===== src/rtl/mdc_pkg.sv =====
// Shared definitions for the MDC clock generator: FSM encoding, default
// build constants and the divisor clamp helper.
package mdc_pkg;

    typedef enum logic [1:0] {
        ST_PARK = 2'd0,
        ST_HIGH = 2'd1,
        ST_LOW  = 2'd2
    } mdc_state_e;

    localparam int MDC_DIV_W       = 8;
    localparam int MDC_DIV_DEFAULT = 50;
    localparam int MDC_RST_STAGES  = 3;

    // A half-period of zero would stall the counter, so it behaves as one.
    function automatic logic [31:0] clamp_div(input logic [31:0] div);
        logic [31:0] res;
        if (div == 32'd0) begin
            res = 32'd1;
        end else begin
            res = div;
        end
        return res;
    endfunction

endpackage


===== src/rtl/mdc_clk_gen_if.sv =====
// Management clock control/status bundle between the MDIO controller
// (master) and the MDC clock generator (slave).
interface mdc_clk_gen_if
    import mdc_pkg::*;
#(
    parameter int DIV_W = MDC_DIV_W
);
    logic             Run;
    logic [DIV_W-1:0] Div_Half;
    logic             Div_Load;
    logic             MDC_Clk;
    logic             MDC_Rise;
    logic             MDC_Fall;
    logic             MDC_Rst;
    logic             Div_Pend;

    modport master (
        output Run, Div_Half, Div_Load,
        input  MDC_Clk, MDC_Rise, MDC_Fall, MDC_Rst, Div_Pend
    );

    modport slave (
        input  Run, Div_Half, Div_Load,
        output MDC_Clk, MDC_Rise, MDC_Fall, MDC_Rst, Div_Pend
    );
endinterface


===== src/rtl/mdc_rst_sync.sv =====
// Asynchronous-assert / synchronous-deassert reset chain; the output drops
// on the STAGES-th Clk rising edge after Rst is released.
module mdc_rst_sync #(
    parameter int STAGES = 3
) (
    input  logic Clk,
    input  logic Rst,
    output logic Rst_Out
);
    logic [STAGES-1:0] sync_r;

    // Shift zeros in once Rst is released; any Rst reloads all ones.
    always_ff @(posedge Clk or posedge Rst) begin
        if (Rst) begin
            sync_r <= {STAGES{1'b1}};
        end else begin
            sync_r <= {sync_r[STAGES-2:0], 1'b0};
        end
    end

    assign Rst_Out = sync_r[STAGES-1];
endmodule


===== src/rtl/mdc_clk_gen.sv =====
// MDC clock and management reset generator. Define MDC_DIV_RUNTIME_EN to
// enable runtime divisor loading through Div_Half/Div_Load.
module mdc_clk_gen
    import mdc_pkg::*;
#(
    parameter int DIV_W       = MDC_DIV_W,
    parameter int DIV_DEFAULT = MDC_DIV_DEFAULT,
    parameter int RST_STAGES  = MDC_RST_STAGES
) (
    input  logic          Clk,
    input  logic          Rst,
    mdc_clk_gen_if.slave  mdc
);
    mdc_state_e       state_r;
    logic [DIV_W-1:0] cnt_r;
    logic [DIV_W-1:0] n_s;
    logic             last_s;
    logic             mdc_rst_s;
    logic             mdc_clk_r;
    logic             mdc_rise_r;
    logic             mdc_fall_r;

    mdc_rst_sync #(
        .STAGES (RST_STAGES)
    ) u_rst_sync (
        .Clk     (Clk),
        .Rst     (Rst),
        .Rst_Out (mdc_rst_s)
    );

`ifdef MDC_DIV_RUNTIME_EN
    logic [DIV_W-1:0] div_act_r;
    logic [DIV_W-1:0] div_pend_r;
    logic             pend_r;
    logic             boundary_s;

    assign n_s = DIV_W'(clamp_div(32'(div_act_r)));

    // Boundaries where a pending divisor may take effect: end of LOW, or leaving HIGH for PARK.
    always_comb begin
        boundary_s = 1'b0;
        case (state_r)
            ST_HIGH: begin
                if (!mdc.Run || mdc_rst_s) begin
                    boundary_s = 1'b1;
                end else begin
                    boundary_s = 1'b0;
                end
            end
            ST_LOW: begin
                if (last_s) begin
                    boundary_s = 1'b1;
                end else begin
                    boundary_s = 1'b0;
                end
            end
            default: boundary_s = 1'b0;
        endcase
    end

    // Pending/active divisor pair; a load coinciding with a boundary waits for the next one.
    always_ff @(posedge Clk or posedge Rst) begin
        if (Rst) begin
            div_act_r  <= DIV_W'(DIV_DEFAULT);
            div_pend_r <= {DIV_W{1'b0}};
            pend_r     <= 1'b0;
        end else begin
            if (boundary_s && pend_r) begin
                div_act_r <= div_pend_r;
            end else begin
                div_act_r <= div_act_r;
            end
            if (mdc.Div_Load) begin
                div_pend_r <= mdc.Div_Half;
                pend_r     <= 1'b1;
            end else if (boundary_s) begin
                pend_r     <= 1'b0;
            end else begin
                pend_r     <= pend_r;
            end
        end
    end

    assign mdc.Div_Pend = pend_r;
`else
    assign n_s          = DIV_W'(clamp_div(32'(DIV_DEFAULT)));
    assign mdc.Div_Pend = 1'b0;
`endif

    assign last_s = (cnt_r == (n_s - DIV_W'(1)));

    // Main FSM; MDC level and strobes are registered so they change together.
    always_ff @(posedge Clk or posedge Rst) begin
        if (Rst) begin
            state_r    <= ST_PARK;
            cnt_r      <= {DIV_W{1'b0}};
            mdc_clk_r  <= 1'b1;
            mdc_rise_r <= 1'b0;
            mdc_fall_r <= 1'b0;
        end else begin
            mdc_rise_r <= 1'b0;
            mdc_fall_r <= 1'b0;
            case (state_r)
                ST_PARK: begin
                    mdc_clk_r <= 1'b1;
                    cnt_r     <= {DIV_W{1'b0}};
                    if (mdc.Run && !mdc_rst_s) begin
                        state_r <= ST_HIGH;
                    end else begin
                        state_r <= ST_PARK;
                    end
                end
                ST_HIGH: begin
                    if (!mdc.Run || mdc_rst_s) begin
                        state_r <= ST_PARK;
                        cnt_r   <= {DIV_W{1'b0}};
                    end else if (last_s) begin
                        state_r    <= ST_LOW;
                        cnt_r      <= {DIV_W{1'b0}};
                        mdc_clk_r  <= 1'b0;
                        mdc_fall_r <= 1'b1;
                    end else begin
                        cnt_r <= cnt_r + DIV_W'(1);
                    end
                end
                ST_LOW: begin
                    // LOW always runs to completion so the low pulse is never truncated.
                    if (last_s) begin
                        cnt_r      <= {DIV_W{1'b0}};
                        mdc_clk_r  <= 1'b1;
                        mdc_rise_r <= 1'b1;
                        if (mdc.Run && !mdc_rst_s) begin
                            state_r <= ST_HIGH;
                        end else begin
                            state_r <= ST_PARK;
                        end
                    end else begin
                        cnt_r <= cnt_r + DIV_W'(1);
                    end
                end
                default: begin
                    state_r   <= ST_PARK;
                    cnt_r     <= {DIV_W{1'b0}};
                    mdc_clk_r <= 1'b1;
                end
            endcase
        end
    end

    assign mdc.MDC_Clk  = mdc_clk_r;
    assign mdc.MDC_Rise = mdc_rise_r;
    assign mdc.MDC_Fall = mdc_fall_r;
    assign mdc.MDC_Rst  = mdc_rst_s;
endmodule


===== src/flat_wrapper.sv =====
// flat-port wrapper written by rule: the top's interface ports become plain ports
module mdc_clk_gen_flat import mdc_pkg::*;
#(
    parameter int DIV_W       = MDC_DIV_W,
    parameter int DIV_DEFAULT = MDC_DIV_DEFAULT,
    parameter int RST_STAGES  = MDC_RST_STAGES
)
  (Clk, Rst, mdc_Run, mdc_Div_Half, mdc_Div_Load, mdc_MDC_Clk, mdc_MDC_Rise, mdc_MDC_Fall, mdc_MDC_Rst, mdc_Div_Pend);
  mdc_clk_gen_if #(.DIV_W(DIV_W)) mdc_i ();
  input  logic Clk;
  input  logic Rst;
  input wire logic [$bits(mdc_i.Run)-1:0] mdc_Run;
  input wire logic [$bits(mdc_i.Div_Half)-1:0] mdc_Div_Half;
  input wire logic [$bits(mdc_i.Div_Load)-1:0] mdc_Div_Load;
  output wire logic [$bits(mdc_i.MDC_Clk)-1:0] mdc_MDC_Clk;
  output wire logic [$bits(mdc_i.MDC_Rise)-1:0] mdc_MDC_Rise;
  output wire logic [$bits(mdc_i.MDC_Fall)-1:0] mdc_MDC_Fall;
  output wire logic [$bits(mdc_i.MDC_Rst)-1:0] mdc_MDC_Rst;
  output wire logic [$bits(mdc_i.Div_Pend)-1:0] mdc_Div_Pend;
  assign mdc_i.Run = mdc_Run;
  assign mdc_i.Div_Half = mdc_Div_Half;
  assign mdc_i.Div_Load = mdc_Div_Load;
  assign mdc_MDC_Clk = mdc_i.MDC_Clk;
  assign mdc_MDC_Rise = mdc_i.MDC_Rise;
  assign mdc_MDC_Fall = mdc_i.MDC_Fall;
  assign mdc_MDC_Rst = mdc_i.MDC_Rst;
  assign mdc_Div_Pend = mdc_i.Div_Pend;
  mdc_clk_gen #(.DIV_W(DIV_W), .DIV_DEFAULT(DIV_DEFAULT), .RST_STAGES(RST_STAGES)) u_core (.Clk(Clk), .Rst(Rst), .mdc(mdc_i));
endmodule

===== config.mk =====
export PLATFORM = asap7
export DESIGN_NAME = mdc_clk_gen_flat
export DESIGN_NICKNAME = d
export VERILOG_FILES = /design/src/rtl/mdc_pkg.sv /design/src/rtl/mdc_clk_gen_if.sv /design/src/rtl/mdc_rst_sync.sv /design/src/rtl/mdc_clk_gen.sv /design/src/flat_wrapper.sv
export SDC_FILE = /design/constraint.sdc
export NUM_CORES = 1
export LEC_CHECK = 0
export ABC_AREA = 1
export ABC_CLOCK_PERIOD_IN_PS = 280
export BUFFER_PORTS_ARGS = -buffer_cell BUFx2_ASAP7_75t_R
export CORE_ASPECT_RATIO = 0.75
export CORE_MARGIN = 0.75
export CORE_UTILIZATION = 44
export CORNER = BC
export CTS_BUF_LIST = BUFx8_ASAP7_75t_R
export CTS_CLUSTER_SIZE = 30
export DETAILED_ROUTE_END_ITERATION = 10
export GPL_TIMING_DRIVEN = 0
export PLACE_DENSITY = 0.65
export SLEW_MARGIN = 20
export SYNTH_ARGS = -nofsm -noshare
export SYNTH_HDL_FRONTEND = slang
export SYNTH_SLANG_ARGS = --single-unit

===== constraint.sdc =====
# times in ps, capacitances in fF
create_clock -name Clk -period 280 [get_ports Clk]
set_input_delay 56 -clock Clk [delete_from_list [all_inputs] [get_ports Clk]]
set_output_delay 56 -clock Clk [all_outputs]
set_load 0.5 [all_outputs]

[After elaboration in Yosys (flattened, before gate mapping)]
Cells that the tools add are included.
Word-level totals
  register bits after elaboration: 16
  bits of input ports: 12
  output and inout port bits: 5
  logic and storage cells: 37
Operators by class
  add/subtract/negate cells: 1
  equality and inequality tests: 7
  multiplexer cells: 16
  reduce and logical (&&, ||, !) cells: 7
Operators by type and width (count)
  $mux 8: 2
  $pmux 8 s2: 1
  $add 8x1->8 const B: 1
  $eq 8x6->1 const B: 1
  $mux 1: 8
  $mux 2: 3
  $pmux 2 s3: 1
  $ne 2x1->1 const B: 2
  $ne 3x1->1 const B: 1
  $reduce_and 3->1: 1
  $eq 2x1->1 const B: 1
  $eq 2x2->1 const B: 1
  $logic_not 1->1: 2
  $logic_not 2->1: 1
  $ne 2x2->1 const B: 1
  $pmux 1 s2: 1
  $reduce_and 2->1: 1
  $logic_and 1x1->1: 1
  $logic_or 1x1->1: 1

[Logic depth before layout (Yosys ltp)]
Gate-level depths: netlist of the first run.
  word-level depth: 5
  depth in mapped cells: 6

[Modules after synthesis]
Synthesis of the first run repeated with hierarchy kept, for this count alone.
Second synthesis, totals
  cells, all modules: 89
  area total of the unflattened synthesis: 12.670 µm²
By module, submodules not included
  mdc_clk_gen: instances 1, cells each 80, area each 11.154 µm², seq. area each 4.928 µm²
  mdc_rst_sync: instances 1, cells each 9, area each 1.516 µm², seq. area each 1.137 µm²

[Worst setup path before layout of the first run]
Ideal clock, no wire load.
  path kind: flip-flop to flip-flop
  start point: register u_core.cnt_r[0]
  end point: register u_core.cnt_r[5]
  arrival: 142.3 ps
  required time: 265.0 ps
  slack: 122.8 ps
  stages on the path, launching flop included: 6
  path buffers: 0
  cell sequence: DFFASRHQNx1 > NOR2x2 > NAND2x2 > NOR2x1 > XOR2x2 > NOR2x1
Between the ends
  cells in the longest elaborated chain, start to end: 4
  elaborated cells between the ends (all ways): 5
Ends and longest elaborated chain
  from (decl): RTL line mdc_clk_gen.sv:15  | logic [DIV_W-1:0] cnt_r;
  from (signal assigned): RTL line mdc_clk_gen.sv:96  | cnt_r <= {DIV_W{1'b0}};
  from (signal assigned): RTL line mdc_clk_gen.sv:106  | cnt_r <= {DIV_W{1'b0}};
  from (signal assigned): RTL line mdc_clk_gen.sv:116  | cnt_r <= {DIV_W{1'b0}};
  $add 8x1->8 or $eq 8x6->1 (tied branches): RTL line mdc_clk_gen.sv:123, mdc_clk_gen.sv:138, mdc_clk_gen.sv:90
  $mux 8 *: RTL line mdc_clk_gen.sv:117, mdc_clk_gen.sv:128
  $mux 8: RTL line mdc_clk_gen.sv:114  | if (!mdc.Run || mdc_rst_s) begin
  $pmux 8 s2 *: RTL line mdc_clk_gen.sv:103  | case (state_r)
Every way passes the cells marked *; elsewhere a longest branch is shown, timed or not.
A chain may end at the register's enable or synchronous reset.

[Worst setup path in the final report of the first run]
  start point: register u_core.cnt_r[0]
  end point: register u_core.cnt_r[3]
Same word-level chain as after synthesis.

==> run summary, run 1 <==
Of the synthesized area, sequential elements account for 48.3%. TritonCTS built the clock tree. The routed design uses 9 um of M4 wire. The data arrival time of the critical path came out at 186 ps. After clock tree synthesis, the repair step resized 0 gates.

After the last flow step, the layout net total stands at 124. The starting density of the core was 47.2%; the clock input transition at the sequential cells of the worst setup and hold paths was 10 ps. The count of final hold-check violations was 0. Net switching is 21.1% of the power. Post-CTS timing repair inserted 0 buffers for setup.

The flow ran to the end, and the final reports show no timing, DRC or antenna violations. The proportion of netlist area held by the largest area contributor was 48.3%; the clock sink count was 16. The most common cell type on the critical path is NAND2x2_ASAP7_75t_R. Setup repair after global routing left no endpoint under its margin. Synthesis instantiated 18 different standard cells from the library. Of all nets on the critical path, the largest fanout is 7.

Setup violations remaining at the end of the flow were counted as 0. For the pin with the worst max-slew slack, the measured transition is 105 ps. The logs give 26.6 um^2 for the placeable core area and 0 ps for the total negative setup slack. Cells fill 57.6% of the core in the end. The total via count in the routed design was 702; the power density relative to cell area was 10600 nW/um^2. With fillers left out, the area of the finished cells amounts to 15.3 um^2.

Based on the critical path, the design can be clocked at up to 6.01 GHz. Grouping stages by cell kind, the critical path spends the most delay in simple AND/OR/NAND/NOR gates. The tools report the wire length of the first global-routing pass as 275 um. The floorplan has 16 rows.

The worst-case vdd ir drop was 2.70 mV; the post-synthesis average cell area was 0.148 um^2. Measured along the y axis, the die boundary spans 6.13 um. The top-level port count is 17, and the sequential share of power is 38.2%.

In the final routing, the length of wire on M2 measures 66 um. The count of max-cap constraint violations is 0. By area the synthesized netlist is led by DFFASRHQNx1_ASAP7_75t_R (48%), NOR2x1_ASAP7_75t_R (7.7%), NAND2x1_ASAP7_75t_R (7.0%). Class of the tightest hold or removal check: flop to flop. The count of inserted antenna diode cells was 0; the total of buffers placed on input and output ports was 6. Dividing the detail-routed via count by the number of cells gives 4.91.

Summed over all nets, the half-perimeter wirelength after detailed placement is 124 um. The worst-path cell with the longest stage delay was DFFASRHQNx1_ASAP7_75t_R. Clock latency on the worst-skew pair, taken at its later pin, is 33 ps. Of the cells placed in the final design, the portion with a size suffix greater than 1 is 24.3%. Global routing used 5.05% of the available tracks. The number of warnings reported in the yosys synthesis log came out at 1. Critical path class: flop to flop. The detail route stage leaves a number of antenna-violating nets equal to 0.

The tools report the combinational share of power as 4.4%. The depth of the CTS H-tree was 1. The number of global-route vias before repair is 661. The number of standard cells in the layout, taps in and fillers out is 143, and the max-slew headroom at the worst pin is 67.2%.

The cell area reported after detailed placement was 14.6 um^2; the post-synth design cell area was 12.6 um^2. Summed over all cells, the static leakage comes to 7.39 nW. The number of pins with negative max-slew slack in the final report is 0.

The die outline area was 47.0 um^2; the instance count of the mapped netlist was 85. At the end of routability-driven placement, the weighted congestion stood at 0.514. The hold-fix buffer count after cts is 0. The power share of the clock group is 57.4%, and the number of detailed-route iterations in the first pass is 1.

The nature of the critical path endpoint is a flop. Dividing the final minimum period by the clock period gives 59.5%. Wire segments on M3 add up to 73 um in the final route. The number of buffer and inverter stages on the critical path came out at 1.

Cell internal power was estimated by the tool at 0.128 mW. The cell type with the largest total area after synthesis is DFFASRHQNx1_ASAP7_75t_R. The filler cell count came out at 149.

Global routing finished with a remaining overflow of 0. Post-synthesis to final-layout area growth: 22.1%. Across the routed clock network, the largest skew measured is 1.40 ps. Root cell of the clock tree: BUFx8_ASAP7_75t_R. Width of the chip: 7.67 um. The analysis attributes to net switching a power of 0.0342 mW. No sink is reached through more buffers than the 2 on the longest clock path. The total DRC errors in the routed layout came out at 0.

The smallest clock period supported by the final layout is computed as 166 ps. The routed design has 156 um of wire. STA classifies the critical path startpoint as a flop.

Entering global routing, the biggest net connects 17 pins. The signal on the critical path passes through INVx4, NAND2x2, NOR2x2, NAND2x2, NAND2x2, AOI21x1. The critical path's largest stage delay was 63 ps; the worst hold margin was 32.1 ps. At the worst endpoint, the required time is 300 ps. The clock buffer count from CTS was 3; the number of instances in the placed design was 139.

The first routing iteration left 0 violations. The flip-flop and latch count after synthesis is 16, and the average wire per standard cell is 1.09 um.
==> cells in the mapped netlist, drive strengths merged <==
cell type   n
NAND3       4
TIEHI       1
INV        17
NAND2      14
AO21        1
NOR3        2
AND2        4
XOR2        2
NOR2       14
DFFASRHQN  16
BUF         1
AOI21       4
OAI21       4
TIELO       1
==> cells by family after synthesis <==
logic type                share of synthesized area, %
other                                            0.697
buffers and inverters                             7.08
AOI/OAI and AO/OA                                 8.13
and+or+nand+nor                                   33.2
xor gates and xnor gates                          2.56
DFF                                               48.3
==> placed cells by master (no fill, tap or decap) <==
cell / instances
BUFx8_ASAP7_75t_R: 4
NOR2x2_ASAP7_75t_R: 3
OAI21x1_ASAP7_75t_R: 4
TIELOx1_ASAP7_75t_R: 2
DFFASRHQNx1_ASAP7_75t_R: 16
INVx2_ASAP7_75t_R: 2
NAND2x2_ASAP7_75t_R: 4
AND2x2_ASAP7_75t_R: 4
INVx4_ASAP7_75t_R: 1
BUFx2_ASAP7_75t_R: 7
TIEHIx1_ASAP7_75t_R: 16
INVx1_ASAP7_75t_R: 14
AOI21x1_ASAP7_75t_R: 4
NOR3x1_ASAP7_75t_R: 2
AO21x1_ASAP7_75t_R: 1
NOR2x1_ASAP7_75t_R: 11
XOR2x2_ASAP7_75t_R: 2
NAND2x1_ASAP7_75t_R: 10
NAND3x1_ASAP7_75t_R: 4
==> state kept, by name (all words and copies together), names as in the netlist <==
register,flops
u_core.mdc.MDC_Rise,1
u_core.mdc.MDC_Fall,1
u_core.cnt_r,8
u_core.mdc.MDC_Clk,1
u_core.u_rst_sync.sync_r,3
u_core.state_r,2
==> path summary, 6_finish.rpt <==
| path | startpoint | endpoint | slack [ps] | depth (start not counted) |
|---|---|---|---|---|
| hold reg to reg | u_core.u_rst_sync.sync_r[1] | u_core.u_rst_sync.sync_r[2] | 32 | 1 |
| setup / recovery | u_core.cnt_r[0] | u_core.cnt_r[3] | 114 | 6 |
| min in group asynchronous | Rst | u_core.cnt_r[1] | 46 | 2 |
| setup reg to reg | u_core.cnt_r[0] | u_core.cnt_r[3] | 114 | 6 |
| max in group asynchronous | Rst | u_core.mdc.MDC_Clk | 191 | 2 |
| hold / removal | u_core.u_rst_sync.sync_r[1] | u_core.u_rst_sync.sync_r[2] | 32 | 1 |
==> power by group through the flow <==
stage                     sequential [mW]  clock, mW  combinational (mW)
after CTS                          0.0619     0.0945             0.00713
after floorplan                    0.0630          0             0.00578
final                              0.0619     0.0929             0.00718
after global placement             0.0630          0             0.00707
after detailed placement           0.0631          0             0.00713
after global routing               0.0619     0.0974             0.00781
==> per-stage QoR <==
step	setup WS (ps)	total power, mW
6_report	114	0.162
5_1_grt	108	0.167
3_3_place_gp	118	0.0701
2_1_floorplan	123	0.0688
4_1_cts	114	0.164
3_5_place_dp	116	0.0702
==> final cells by class <==
| type | instances | area (um^2) | area share (%) |
|---|---|---|---|
| Sequential cell | 16 | 6.07 | 39.6 |
| Multi-Input combinational cell | 49 | 5.51 | 36.0 |
| Tap cell | 32 | 0.933 | 6.09 |
| Inverter | 17 | 0.816 | 5.33 |
| Tie cell | 18 | 0.787 | 5.14 |
| Clock buffer | 4 | 0.700 | 4.57 |
| Timing Repair Buffer | 6 | 0.437 | 2.85 |
| Buffer | 1 | 0.0729 | 0.476 |
==> per-layer routing <==
layer	GRT usage (%)	part of all wire, %	vias up
M7	0	0	-
M6	0	0	0
M5	2.72	4.5	0
M4	2.60	5.8	9
M3	9.03	47	15
M2	10.8	42	394
M1	-	-	284
Power figures use the tool's default switching activity.
==> run 2: changes to the inputs <==
--- a/config.mk
+++ b/config.mk
@@ -6,7 +6,7 @@
 export NUM_CORES = 1
 export LEC_CHECK = 0
 export ABC_AREA = 1
-export ABC_CLOCK_PERIOD_IN_PS = 280
+export ABC_CLOCK_PERIOD_IN_PS = 150
 export BUFFER_PORTS_ARGS = -buffer_cell BUFx2_ASAP7_75t_R
 export CORE_ASPECT_RATIO = 0.75
 export CORE_MARGIN = 0.75
@@ -16,7 +16,7 @@
 export CTS_CLUSTER_SIZE = 30
 export DETAILED_ROUTE_END_ITERATION = 10
 export GPL_TIMING_DRIVEN = 0
-export PLACE_DENSITY = 0.65
+export PLACE_DENSITY = 0.68
 export SLEW_MARGIN = 20
 export SYNTH_ARGS = -nofsm -noshare
 export SYNTH_HDL_FRONTEND = slang
==> constraint.sdc (replaced) <==
# times in ps, capacitances in fF
create_clock -name Clk -period 150 [get_ports Clk]
set_input_delay 30 -clock Clk [delete_from_list [all_inputs] [get_ports Clk]]
set_output_delay 30 -clock Clk [all_outputs]
set_load 0.5 [all_outputs]
==> run summary, run 2 (synthesis results as in run 1) <==
The power consumption came out at 0.303 mW (+87%). The reported leakage power came out at 9.47 nW (+28%). The worst hold path belongs to the class primary input to async pin. For the buffer depth of the longest clock path, the log shows 2 (unchanged). The run gives 5.57 um^2 (+1.1%) as the footprint of the multi-input gates. The worst-case vdd ir drop is 5.28 mV (+95%), and the average wire per standard cell is 1.19 um (+9.2%). The checks that failed: negative setup slack. The routability congestion estimate is 0.519 (+0.91%). The worst setup path is of the flop to flop kind. The worst reg2reg path depth is 5 (-1). The run gives 134 um (+8.2%) as the detailed placement HPWL.

In this run the worst setup path begins at u_core.cnt_r[1]. Filler cell count: 134 (-10%). The logs give 17 (unchanged) for the pin count of the biggest net entering global routing and -0.873 ps (-114 ps) for the final worst-path setup slack.

The tools report the M3 wire length as 98 um (+34%). The number of flip-flops under the largest register name works out to 8 (unchanged). The run gives 187 um (+20%) as the total length of routed wires.

The area taken by flip-flops and latches was 6.07 um^2 (unchanged); the clock sink count was 16 (unchanged). The proportion of layout cells with a drive suffix above 1 is 34.4% (+10 points), and the worst hold margin is 22.2 ps (-9.92 ps). The run gives 47.2% (unchanged) as the starting density of the core.

The biggest fanout along the worst timing path was 7 (unchanged); the max-slew headroom at the worst pin was 66.0% (-1.2 points). Total of buffers placed on input and output ports: 6 (unchanged). The register ranked first by flip-flop count is u_core.cnt_r. The run gives 8 (+8) as the DRC violation total after the first TritonRoute iteration. The placeable core area is 26.6 um^2 (unchanged), and the post-synthesis to final-layout area growth is 33.3%. For the depth of the CTS H-tree, the log shows 1 (unchanged). The post-layout net count was 138 (+11%); the clock buffer count from CTS was 3 (unchanged). The number of instances in the placed design was 139 (unchanged). The largest registers in the layout are u_core.cnt_r (8), u_core.u_rst_sync.sync_r (3), u_core.state_r (2).

The die outline area is 47.0 um^2 (unchanged), and the data arrival time of the critical path is 170 ps (-16 ps). Nature of the critical path endpoint: a flop. The wire length of the first global-routing pass came out at 339 um (+23%).

The run gives 6.63 GHz (+10%) as the top achievable clock speed. The number of failing setup endpoints in the final timing report was 2 (+2). The tools report the routed length on M4 as 9 um (unchanged). Width of the chip: 7.67 um (unchanged).

STA classifies the critical path startpoint as a flop. The worst flop-to-flop path startpoint is u_core.cnt_r[1]. The run gives 757 (+15%) as the number of global-route vias before repair. Leaving out fill and tap cells, the most frequent cells in the layout are DFFASRHQNx1_ASAP7_75t_R (16), TIEHIx1_ASAP7_75t_R (16), INVx1_ASAP7_75t_R (13).

The run gives 16 (unchanged) as the standard-cell row count. The count of inserted antenna diode cells is 0 (unchanged). For the number of standard cells in the layout, taps in and fillers out, the log shows 157 (+9.8%). The count of max-cap constraint violations is 0 (unchanged), and the die height is 6.13 um (unchanged). For the number of detailed-route iterations in the first pass, the log shows 2 (+1). The tools report the count of final hold-check violations as 0 (unchanged). The register-to-register setup slack came out at -0.9 ps (-114 ps). For the source-to-sink clock delay at the later pin of the worst-skew pair, the log shows 33 ps (about the same). Total routed wire length on the M2 layer: 72 um (+9.1%). Actual transition at the worst max-transition pin: 109 ps (+3.86 ps).

The run gives 760 (+8.3%) as the total via count in the routed design. Setup repair after global routing could not meet its margin everywhere. TritonCTS built the clock tree.

The root cell of the clock tree was BUFx8_ASAP7_75t_R. The final clock period utilization by the worst path was 101% (+41 points). The clock input transition at the sequential cells of the worst setup and hold paths was 10 ps (about the same); the aggregate global-route resource usage was 6.16% (+1.1 points).

The number of nets still failing antenna checks after routing is 0 (unchanged), and the leftover overflow at the end of global routing is 0 (unchanged). The per-cell via count in the routed design is 4.84 (-1.4%). The top-level port count was 17 (unchanged); the worst-case clock skew was 1.16 ps (-0.245 ps). The power density relative to cell area was 18100 nW/um^2 (+71%). The flow ran to the end, but the final reports show violations. The run gives 0 (unchanged) as the total DRC errors in the routed layout. The final critical delay including setup and external delays came out at 151 ps (-15.6 ps).

The logs give 169 ps (-131 ps) for the worst path required time and 62.9% (+5.3 points) for the post-route core utilization. The total negative setup slack was -1.08 ps (-1.08 ps); the number of pins with negative max-slew slack in the final report was 0 (unchanged).
[run 2: metrics by stage]
step | instance area [um^2] | worst slack, ps
after floorplan | 13.3 | -3.06
after global placement | 14.6 | -11.3
after detailed placement | 14.6 | -12.0
after CTS | 16.5 | -0.599
after global routing | 16.7 | -4.47
final | 16.7 | -0.873
[run 2: layout make-up]
class	count	share of cell area, %
buffer	1	0.436
tap	32	5.57
inverter	17	4.97
sequential	16	36.2
tie	18	4.70
clock buffer	4	4.18
multi-input combinational	49	33.3
timing repair buffer	20	10.6
[run 2: critical path, cell delays in order (launching register included)]
cell	delay [ps]
DFFASRHQNx1_ASAP7_75t_R	56
NAND2x2_ASAP7_75t_R	20
NOR2x2_ASAP7_75t_R	15
NAND2x2_ASAP7_75t_R	13
NAND2x2_ASAP7_75t_R	16
AOI21x1_ASAP7_75t_R	13
[run 2: where the power goes]
part / internal [mW] / switching (mW)
sequential: 0.115 / 0.000648
combinational: 0.00334 / 0.0102
clock: 0.120 / 0.0534
[run 2: timing repair]
action / CTS / global route
pin swaps: 6 / 5
hold buffers: 0 / 0
setup buffers: 12 / 2
endpoints found under the setup margin: 8 / 8
resized for setup: 1 / 1
hold endpoints to repair: 0 / 0
[run 2: final timing paths]
| check | to |
|---|---|
| worst max-delay path | u_core.cnt_r[3] |
| max in group asynchronous | u_core.u_rst_sync.sync_r[1] |
| min in group Clk | u_core.state_r[0] |
| worst min register to register | u_core.u_rst_sync.sync_r[2] |
| worst max register to register | u_core.cnt_r[3] |
| worst min-delay path | u_core.cnt_r[2] |
[run 2: metal layers]
layer | vias up | global-route usage (%) | part of all wire [%]
M2 | 420 | 12.9 | 39
M4 | 10 | 2.69 | 4.8
M5 | 0 | 3.03 | 3.7
M3 | 19 | 11.8 | 52
M6 | 0 | 0 | 0
M1 | 311 | - | -
M7 | - | 0 | 0
==> run 3: changes to the inputs <==
--- a/config.mk
+++ b/config.mk
@@ -5,7 +5,6 @@
 export SDC_FILE = /design/constraint.sdc
 export NUM_CORES = 1
 export LEC_CHECK = 0
-export ABC_AREA = 1
 export ABC_CLOCK_PERIOD_IN_PS = 150
 export BUFFER_PORTS_ARGS = -buffer_cell BUFx2_ASAP7_75t_R
 export CORE_ASPECT_RATIO = 0.75
@@ -16,7 +15,7 @@
 export CTS_CLUSTER_SIZE = 30
 export DETAILED_ROUTE_END_ITERATION = 10
 export GPL_TIMING_DRIVEN = 0
-export PLACE_DENSITY = 0.68
+export PLACE_DENSITY = 0.69
 export SLEW_MARGIN = 20
 export SYNTH_ARGS = -nofsm -noshare
 export SYNTH_HDL_FRONTEND = slang
==> run summary, run 3 <==
The leftover overflow at the end of global routing is 0 (unchanged). The final worst-path setup slack came out at -15.7 ps (-14.8 ps). DFFASRHQNx1_ASAP7_75t_R takes more of the synthesized area than any other cell. The library cells used most frequently in the layout, excluding fill and tap cells, are DFFASRHQNx1_ASAP7_75t_R (16), TIEHIx1_ASAP7_75t_R (16), INVx1_ASAP7_75t_R (11). The number of nets still failing antenna checks after routing came out at 0 (unchanged).

The critical path goes through AND4x1, AND4x1, BUFx6f, AND5x2, OR2x2. The power density relative to cell area works out to 20600 nW/um^2 (+14%). Ranked by total cell area, the synthesized netlist is headed by DFFASRHQNx1_ASAP7_75t_R (57%), AND3x1_ASAP7_75t_R (5.8%), INVx1_ASAP7_75t_R (4.6%).

The actual transition at the worst max-transition pin works out to 105 ps (-4.24 ps). The aggregate global-route resource usage was 5.71% (-0.45 points); the number of flip-flops under the largest register name was 8 (unchanged). In the synthesized netlist, the cells that appear most often are DFFASRHQNx1_ASAP7_75t_R (16), INVx1_ASAP7_75t_R (11), AND3x1_ASAP7_75t_R (7).

Total length of routed wires: 159 um (-15%). The instance count of the mapped netlist came out at 66 (-22%). The worst register-to-register path ends at u_core.state_r[1]. The nature of the critical path endpoint is a flop. The register with the most flip-flops in the final layout is u_core.cnt_r.

The logs give 46.4% (-0.79 points) for the starting density of the core and 19.4 ps (-2.74 ps) for the worst hold margin. The distinct cell type count after synthesis is 22 (+4). The total of buffers placed on input and output ports works out to 6 (unchanged).

The run gives 14.3 um^2 (-15%) as the cell area after layout. In this design, the largest share of critical-path delay is due to simple AND/OR/NAND/NOR gates. The tools report the proportion of synthesized chip area in sequential cells as 57.5% (+9.1 points).

For the count of max-cap constraint violations, the log shows 0 (unchanged). The register-to-register setup slack came out at -16 ps (-15 ps). The tools report the number of pins with negative max-slew slack in the final report as 0 (unchanged). The top-level port count is 17 (unchanged), and the number of global-route vias before repair is 662 (-13%). The run gives 1 (unchanged) as the depth of the CTS H-tree. The share of flip-flops with an asynchronous set or reset works out to 100% (unchanged).

Worst-case clock skew: 1.47 ps (+0.311 ps). Class of the tightest hold or removal check: primary input to async pin. TritonCTS built the clock tree. The proportion of netlist area held by the largest area contributor works out to 57.5% (+9.1 points). The buffer depth of the longest clock path is 2 (unchanged), and the detailed placement HPWL is 114 um (-15%). The cell area reported after detailed placement was 12.6 um^2 (-14%); the reported leakage power was 7.27 nW (-23%). The tools report the DRC violation total after the first TritonRoute iteration as 33 (+25). Routability congestion estimate: 0.516 (-0.48%). The die height was 5.74 um (-6.3%). The number of warnings reported in the yosys synthesis log is 1 (unchanged). The per-cell via count in the routed design is 5.20 (+7.4%), and the post-route core utilization is 62.7% (-0.25 points).

The most used flip-flop cell after synthesis is DFFASRHQNx1_ASAP7_75t_R. The number of buffer and inverter stages on the critical path was 1 (+1). The clock input transition at the sequential cells of the worst setup and hold paths is 10 ps (about the same).

The die outline area is 41.1 um^2 (-13%), and the total via count in the routed design is 686 (-9.7%). The proportion of layout cells with a drive suffix above 1 is 33.3% (-1.1 points), and the total DRC errors in the routed layout is 0 (unchanged). Counting stages on the worst path, the most repeated cell is AND4x1_ASAP7_75t_R. The logs give 67.3% (+1.3 points) for the max-slew headroom at the worst pin and 0 (unchanged) for the hold-fix buffer count after cts. The logs give 10.6 um^2 (-16%) for the post-synth design cell area and 3 (+1) for the number of detailed-route iterations in the first pass.

The logs give 0.294 mW (-3.0%) for the power consumption and 15 (-1) for the standard-cell row count. The worst path required time is 170 ps (about the same), and the critical path's largest stage delay is 45 ps (-11 ps). The worst reg2reg path depth was 5 (unchanged); the filler cell count was 105 (-22%). The final reports fail on negative setup slack. The final critical delay including setup and external delays is 166 ps (+14.8 ps). The worst-path cell with the longest stage delay is DFFASRHQNx1_ASAP7_75t_R. The clock sink count came out at 16 (unchanged).

The worst setup path is launched from a flop. The worst flop-to-flop path startpoint is u_core.cnt_r[1]. The average wire per standard cell was 1.20 um (+1.1%). Biggest fanout along the worst timing path: 6 (-1).

The run finished, with violations left. The count of inserted antenna diode cells is 0 (unchanged). Wire length of the first global-routing pass: 287 um (-15%). The post-layout net count was 115 (-17%). Setup repair after global routing could not meet its margin everywhere. For the data arrival time of the critical path, the log shows 186 ps (+15 ps). The flip-flop and latch count after synthesis is 16 (unchanged), and the placeable core area is 22.7 um^2 (-14%). The tools report the source-to-sink clock delay at the later pin of the worst-skew pair as 33 ps (about the same).

The final clock period utilization by the worst path was 110% (+9.9 points). The width of the chip was 7.16 um (-6.7%). The top achievable clock speed was 6.04 GHz (-8.9%).

The worst setup path is of the flop to flop kind. For the number of failing setup endpoints in the final timing report, the log shows 11 (+9). The largest registers in the layout are u_core.cnt_r (8), u_core.u_rst_sync.sync_r (3), u_core.state_r (2). The post-synthesis average cell area is 0.160 um^2 (+8.3%). From synthesis to final layout, the design area changed by 35.1%. The tree is rooted in a BUFx8_ASAP7_75t_R.

The critical path starts at u_core.cnt_r[1]. For the worst-case vdd ir drop, the log shows 13.7 mV (+160%). Count of final hold-check violations: 0 (unchanged).

Most numerous cell in the Yosys netlist: DFFASRHQNx1_ASAP7_75t_R. The pin count of the biggest net entering global routing was 17 (unchanged). Clock buffer count from CTS: 3 (unchanged).
[run 3: changes by cell type in the layout (fill, tap and decap cells not counted), sizes merged, moves of 2 or more]
cell	previous run	this run
AND3	0	7
AND4	0	2
AOI21	4	2
BUF	25	22
INV	17	11
NAND2	14	5
NAND3	4	0
NOR2	14	3
NOR3	2	0
OAI21	4	1
OR2	0	3
OR3	0	2
[run 3: metrics by stage]
stage	setup slack (ps)	instances	TNS [ps]
2_1_floorplan	-19.1	82	-60.5
3_5_place_dp	-26.0	118	-147
4_1_cts	-15.6	132	-92.8
6_report	-15.7	132	-104
3_3_place_gp	-25.1	118	-126
5_1_grt	-19.1	132	-149
[run 3: how the worst max path moves through the flow]
stage                             end  cells past startpoint
global placement      u_core.cnt_r[7]                      4
finish              u_core.state_r[1]                      5
global route        u_core.state_r[1]                      6
CTS                 u_core.state_r[1]                      5
detailed placement  u_core.state_r[1]                      5
floorplan             u_core.cnt_r[7]                      4
[run 3: what timing repair did]
action                                  in CTS  in global routing
setup buffers                               10                  0
pin swaps                                    4                  0
endpoints found under the hold margin        0                  0
resized for setup                            1                  0
endpoints found under the setup margin      12                 11
[run 3: cell families after synthesis]
family	Yosys count	share of synthesized area, %
xor gates and xnor gates	2	3.04
DFF	16	57.5
AOI/OAI and AO/OA	5	6.08
other	2	0.829
and+or+nand+nor	28	26.0
buffers and inverters	13	6.63
[run 3: metal layers]
layer / up-vias / wire length, um / global-route usage [%]
M4: 9 / 13 / 3.01
M5: 0 / 5 / 2.63
M2: 377 / 55 / 11.0
M1: 264 / - / -
M6: 0 / 0 / 0
M7: - / 0 / 0
M3: 36 / 84 / 11.4
[run 3: where the power goes]
| part | leakage (nW) | internal, mW | switching, mW |
|---|---|---|---|
| clock network | 0.609 | 0.120 | 0.0541 |
| registers | 1.69 | 0.102 | 0.00208 |
| logic | 4.96 | 0.00439 | 0.0109 |
[run 3: cell type report]
| type | count | area (um^2) | share of cell area [%] |
|---|---|---|---|
| timing repair buffer | 16 | 1.31 | 9.20 |
| multi-input combinational | 35 | 3.82 | 26.8 |
| tie | 18 | 0.787 | 5.52 |
| clock buffer | 4 | 0.700 | 4.91 |
| sequential | 16 | 6.07 | 42.5 |
| tap | 30 | 0.875 | 6.13 |
| buffer | 2 | 0.219 | 1.53 |
| inverter | 11 | 0.481 | 3.37 |
